[src/rtl/launchpad_key_scan.sv]
// launchpad_key_scan: per-pad synchroniser and debouncer with a press/release event queue.
// Optional feature macro: KEY_SCAN_RELEASE_EV_EN (queue release events as well as presses).
module launchpad_key_scan #(
    parameter int unsigned NPADS      = 8,
    parameter int unsigned DEB_CYCLES = 4,
    parameter int unsigned FIFO_DEPTH = 4
) (
    input  logic             clk,
    input  logic             rst,
    input  logic [NPADS-1:0] pad_raw,
    output logic [NPADS-1:0] key_level,
    output logic [NPADS-1:0] key_press,
    output logic             ev_valid,
    output logic [2:0]       ev_code,
    output logic             ev_rel,
    input  logic             ev_ready,
    output logic             ev_ovf
);

    localparam int unsigned   CntW     = $clog2(DEB_CYCLES);
    localparam int unsigned   PtrW     = $clog2(FIFO_DEPTH);
    localparam logic [CntW-1:0] CntMax = CntW'(DEB_CYCLES - 1);
    localparam logic [PtrW:0] FifoFull = (PtrW + 1)'(FIFO_DEPTH);
`ifdef KEY_SCAN_RELEASE_EV_EN
    localparam int unsigned   EntryW   = 4;  // {rel, code}
`else
    localparam int unsigned   EntryW   = 3;  // code only
`endif

    logic [NPADS-1:0]  r_sync1, r_sync2, r_stable, r_press, r_pend_p;
    logic [CntW-1:0]   r_cnt [NPADS];
    logic [NPADS-1:0]  w_accept, w_rise, w_grant_p, w_pend_p_d;
    logic              w_lost;
    logic              w_push, w_pop;
    logic [EntryW-1:0] w_push_data, w_head;
    logic [EntryW-1:0] r_mem [FIFO_DEPTH];
    logic [PtrW-1:0]   r_wptr, r_rptr;
    logic [PtrW:0]     r_count;
    logic              r_ovf;
`ifdef KEY_SCAN_RELEASE_EV_EN
    // r_order[i] = 1 means the pending release of pad i is older than its pending press.
    logic [NPADS-1:0]  r_pend_r, r_order;
    logic [NPADS-1:0]  w_fall, w_grant_r, w_pend_r_d, w_order_d;
`endif

    // Two-flop synchroniser for the asynchronous pad contacts.
    always_ff @(posedge clk or negedge rst) begin
        if (!rst) begin
            r_sync1 <= '0;
            r_sync2 <= '0;
        end else begin
            r_sync1 <= pad_raw;
            r_sync2 <= r_sync1;
        end
    end

    // A level is accepted once it has differed from the stable value for DEB_CYCLES cycles.
    always_comb begin
        w_accept = '0;
        for (int i = 0; i < NPADS; i++) begin
            w_accept[i] = (r_sync2[i] != r_stable[i]) && (r_cnt[i] == CntMax);
        end
    end

    assign w_rise = w_accept & r_sync2;
`ifdef KEY_SCAN_RELEASE_EV_EN
    assign w_fall = w_accept & ~r_sync2;
`endif

    // Debounce counters, stable levels and the press pulse.
    always_ff @(posedge clk or negedge rst) begin
        if (!rst) begin
            r_stable <= '0;
            r_press  <= '0;
            for (int i = 0; i < NPADS; i++) begin
                r_cnt[i] <= '0;
            end
        end else begin
            r_press  <= w_rise;
            r_stable <= r_stable ^ w_accept;
            for (int i = 0; i < NPADS; i++) begin
                if ((r_sync2[i] == r_stable[i]) || w_accept[i]) begin
                    r_cnt[i] <= '0;
                end else begin
                    r_cnt[i] <= r_cnt[i] + CntW'(1);
                end
            end
        end
    end

    // Arbiter: lowest pending pad wins; within a pad the older event type goes first.
    always_comb begin
        w_push      = 1'b0;
        w_push_data = '0;
        w_grant_p   = '0;
`ifdef KEY_SCAN_RELEASE_EV_EN
        w_grant_r   = '0;
`endif
        if (r_count < FifoFull) begin
            for (int i = 0; i < NPADS; i++) begin
                if (!w_push) begin
`ifdef KEY_SCAN_RELEASE_EV_EN
                    if (r_pend_p[i] || r_pend_r[i]) begin
                        w_push = 1'b1;
                        if (r_pend_r[i] && (!r_pend_p[i] || r_order[i])) begin
                            w_grant_r[i] = 1'b1;
                            w_push_data  = {1'b1, 3'(i)};
                        end else begin
                            w_grant_p[i] = 1'b1;
                            w_push_data  = {1'b0, 3'(i)};
                        end
                    end
`else
                    if (r_pend_p[i]) begin
                        w_push       = 1'b1;
                        w_grant_p[i] = 1'b1;
                        w_push_data  = 3'(i);
                    end
`endif
                end
            end
        end
    end

    // Pending-bit next state; a change that finds its bit already set is lost.
    always_comb begin
        w_pend_p_d = (r_pend_p & ~w_grant_p) | (w_rise & ~r_pend_p);
        w_lost     = |(w_rise & r_pend_p);
`ifdef KEY_SCAN_RELEASE_EV_EN
        w_pend_r_d = (r_pend_r & ~w_grant_r) | (w_fall & ~r_pend_r);
        w_lost     = w_lost | (|(w_fall & r_pend_r));
        w_order_d  = r_order;
        for (int i = 0; i < NPADS; i++) begin
            if (w_rise[i] && !r_pend_p[i]) begin
                w_order_d[i] = w_pend_r_d[i];    // a release still waiting is older
            end else if (w_fall[i] && !r_pend_r[i]) begin
                w_order_d[i] = !w_pend_p_d[i];   // a press still waiting is older
            end
        end
`endif
    end

    // Pending bits, order bits and the sticky overflow flag.
    always_ff @(posedge clk or negedge rst) begin
        if (!rst) begin
            r_pend_p <= '0;
            r_ovf    <= 1'b0;
`ifdef KEY_SCAN_RELEASE_EV_EN
            r_pend_r <= '0;
            r_order  <= '0;
`endif
        end else begin
            r_pend_p <= w_pend_p_d;
            r_ovf    <= r_ovf | w_lost;
`ifdef KEY_SCAN_RELEASE_EV_EN
            r_pend_r <= w_pend_r_d;
            r_order  <= w_order_d;
`endif
        end
    end

    assign w_pop = ev_valid & ev_ready;

    // Event storage; contents are only visible while the queue is non-empty.
    always_ff @(posedge clk) begin
        if (w_push) begin
            r_mem[r_wptr] <= w_push_data;
        end
    end

    // Queue pointers and occupancy; pointers wrap naturally at the power-of-two depth.
    always_ff @(posedge clk or negedge rst) begin
        if (!rst) begin
            r_wptr  <= '0;
            r_rptr  <= '0;
            r_count <= '0;
        end else begin
            if (w_push) begin
                r_wptr <= r_wptr + PtrW'(1);
            end
            if (w_pop) begin
                r_rptr <= r_rptr + PtrW'(1);
            end
            case ({w_push, w_pop})
                2'b10:   r_count <= r_count + (PtrW + 1)'(1);
                2'b01:   r_count <= r_count - (PtrW + 1)'(1);
                default: r_count <= r_count;
            endcase
        end
    end

    assign key_level = r_stable;
    assign key_press = r_press;
    assign ev_valid  = (r_count != '0);
    assign w_head    = ev_valid ? r_mem[r_rptr] : '0;
    assign ev_code   = w_head[2:0];
`ifdef KEY_SCAN_RELEASE_EV_EN
    assign ev_rel    = w_head[3];
`else
    assign ev_rel    = 1'b0;
`endif
    assign ev_ovf    = r_ovf;

endmodule

[config.mk]
export PLATFORM = asap7
export DESIGN_NAME = launchpad_key_scan
export DESIGN_NICKNAME = d
export VERILOG_FILES = /design/src/rtl/launchpad_key_scan.sv
export SDC_FILE = /design/constraint.sdc
export NUM_CORES = 1
export LEC_CHECK = 0
export ABC_AREA = 1
export BUFFER_PORTS_ARGS = -buffer_cell BUFx4_ASAP7_75t_R
export CAP_MARGIN = 30
export CORE_MARGIN = 2
export CORE_UTILIZATION = 60
export CORNER = WC
export DETAILED_ROUTE_END_ITERATION = 8
export PLACE_DENSITY = 0.82
export SYNTH_ARGS = -nofsm -noshare
export SYNTH_HDL_FRONTEND = slang
export SYNTH_SLANG_ARGS = --single-unit
[constraint.sdc]
# times in ps, capacitances in fF
create_clock -name clk -period 555 [get_ports clk]
set_input_delay 27.75 -clock clk [delete_from_list [all_inputs] [get_ports clk]]
set_output_delay 27.75 -clock clk [all_outputs]
set_load 2 [all_outputs]
==> metrics <==
outcome finished clean; gpl congestion 0.548; Clock transition at path regs 55 ps; Critical Path Sink Type primary output; Hold Slack around 11 ps; DR vias/cell 5.72; r2r setup slk between 100 and 150 ps; Max transition margin 0.462; clock skew approximately 9.6 ps; Pint between 300 and 400 µW; Ant. Diodes 0; Final WS setup around 99 ps; Yosys reg bits 76; Post-route DRC 0; final count of pins violating max slew 0; first-pass GRT wire length approximately 1.3 mm; clock group share of total power 0.131; final worst-path cycle share 0.821; fraction of layout cells with a size suffix above 1 0.276; RSZ-0062 raised after global routing false; Initial DRC Count 140; Synth Cell Area a little over 50 µm²; total grt overflow 0; Routed M3 length 419 µm; Worst Hold Class primary input to async pin; Pleak 0.555 µW; combinational fraction of design power 0.488; slew of the pin with the lowest slew margin 172 ps; Die Footprint between 150 and 200 µm²; Netlist cell types 29; cell mode on critical path AO21x1; router iterations before antenna repair 3; Worst path top cell family by delay flip-flops; Initial Util 0.624; Clock Latency Late Sink about 100 ps; sequential share of the synthesized area 0.551; Fillers 398; Hold Vio Cnt, Final 0; Chip Height 13.2 µm; most common cell after layout, fill and taps aside INVx1; die width 13.2 µm; Sink Count 76; Final nets 474; Power Density 9420 nW/µm²; Area Growth Syn to Fin 21.3%; final setup vio count 0; gr usage total 0.0571; M4 wire length 61 µm; M2 Wirelength 267 µm; Worst VDD drop 0.00303 V; Buffers on Ports 31; Bufs on Longest Clock Path 2; sw power 230 µW; crit-path max cell delay 133 ps; Reg2Reg Capture Point r_wptr[1]; largest net degree at the start of global routing 65; drt total wl between 700 and 800 µm; Slowest cell on crit path DFFASRHQNx1; MaxCap Viol Count 0; setup TNS 0 ps; Num CTS Buffers 9; H-Tree Depth 3; vias 3057; crit path DAT 428 ps; Placement Setup Slack 109 ps; CTS tree built; sequential share of power 0.381; Final Critical Period 456 ps; Post-Syn Area per Cell 0.149 µm²; antenna-violating nets left 0; CP bufs+invs 2; r2r startpoint r_pend_p[2]; post-DR wirelength/cell 1.45 µm; most frequent cells in the layout INVx1, DFFASRHQNx1, TIEHIx1; Max FO, Critical Path 8; DP HPWL 562 µm; cells after synthesis 339; switch share 0.400; Reg2Reg Depth 6; vias in the first global route 2925; Worst Path Required approximately 530 ps; Setup crit start kind flop; synth warn 1; io pins 33; row cnt 33; CTS root buffer BUFx2; Core Area ~80 µm²; Fmax roughly 2200 MHz; critical path class flop to primary output; crit-path cells INVx1 -> AO21x1 -> AO21x1 -> AOI21x1 -> BUFx4
==> worst max-delay path by stage <==
stage | start | end | slack (ps) | cells past startpoint
2_1_floorplan | r_count[0] | r_count[0] | 180 | 6
3_3_place_gp | r_pend_p[2] | r_wptr[1] | 116 | 6
3_5_place_dp | r_pend_p[2] | r_wptr[1] | 109 | 6
4_1_cts | r_rptr[1] | ev_code[0] | 97 | 5
5_1_grt | r_rptr[1] | ev_code[0] | 72 | 5
6_report | r_rptr[1] | ev_code[0] | 99 | 5
==> flip-flops by register name, summed over array words and instances (netlist names) <==
name and flops:
r_mem 12, r_cnt 16, r_rptr 2, key_level 8, key_press 8, r_wptr 2
ev_ovf 1, r_pend_p 8, r_sync1 8, r_sync2 8, r_count 3
==> cells in the mapped netlist <==
cell type	count	area, µm²
BUFx6f	2	0.292
OR3x2	1	0.102
NOR2x2	5	0.729
OR3x1	1	0.0875
DFFHQNx1	12	3.50
XOR2x1	1	0.175
DFFASRHQNx1	64	24.3
NAND2x1	25	2.19
AOI211x1	1	0.175
NAND2x2	4	0.583
AO21x1	26	2.27
OR2x2	1	0.0875
OA22x2	2	0.292
INVx2	2	0.117
BUFx2	9	0.656
XNOR2x2	8	1.28
AOI21x1	16	1.87
OAI21x1	7	0.816
TIELOx1	1	0.0437
TIEHIx1	1	0.0437
XOR2x2	4	0.642
NOR2x1	32	2.80
AO22x1	2	0.262
NOR3x1	3	0.481
OA21x2	12	1.22
INVx1	69	3.02
AND3x1	15	1.31
AND2x2	11	0.962
INVx3	2	0.146
==> metal layers <==
layer / vias to the layer above / share of wire / track usage
M3: 144 / 0.54 / 0.124
M2: 1674 / 0.35 / 0.112
M7: - / 0 / 0
M4: 33 / 0.079 / 0.0196
M1: 1206 / - / -
M6: 0 / 0 / 0
M5: 0 / 0.030 / 0.0214
==> cell families after synthesis <==
kind of cell / count (synthesis) / synth area share
simple gates: 98 / 0.185
other cells: 2 / 0.00174
buf+inv: 84 / 0.0839
flops: 76 / 0.551
compound gates: 66 / 0.137
xor+xnor: 13 / 0.0416
==> power groups by stage <==
| stage | combinational (µW) | sequential [µW] | clock (µW) |
|---|---|---|---|
| after detailed placement | 280 | 224 | 0 |
| final | 281 | 220 | 75.4 |
| after global routing | 298 | 223 | 81.0 |
| after CTS | 283 | 220 | 76.3 |
| after floorplan | 243 | 215 | 0 |
| after global placement | 275 | 222 | 0 |
==> metrics by stage <==
step,power [µW],util,cell area (µm²),instances
after floorplan,458,-,53.2,402
after global placement,498,0.709,57.3,488
after detailed placement,503,0.709,57.3,488
after CTS,579,0.754,60.9,531
after global routing,603,0.757,61.2,534
final,576,0.757,61.2,534
==> worst min-delay path: cells and delay by family <==
| kind | cells | cell delay, ps |
|---|---|---|
| buffers and inverters | 4 | 136 |
==> area by class of cell <==
type,instances,area (µm²),area share
Sequential cell,76,27.8,0.454
Tie cell,65,2.84,0.0465
Clock buffer,14,1.39,0.0226
Tap cell,66,1.92,0.0315
Clock inverter,2,0.175,0.00286
Multi-Input combinational cell,177,18.3,0.300
Inverter,73,3.28,0.0536
Timing Repair Buffer,61,5.45,0.0892
==> timing repair <==
action,4_1_cts,5_1_grt
endpoints found under the setup margin,0,0
setup buffers,0,0
endpoints found under the hold margin,72,3
hold buffers,27,3
(Power assumes the default switching activity.)
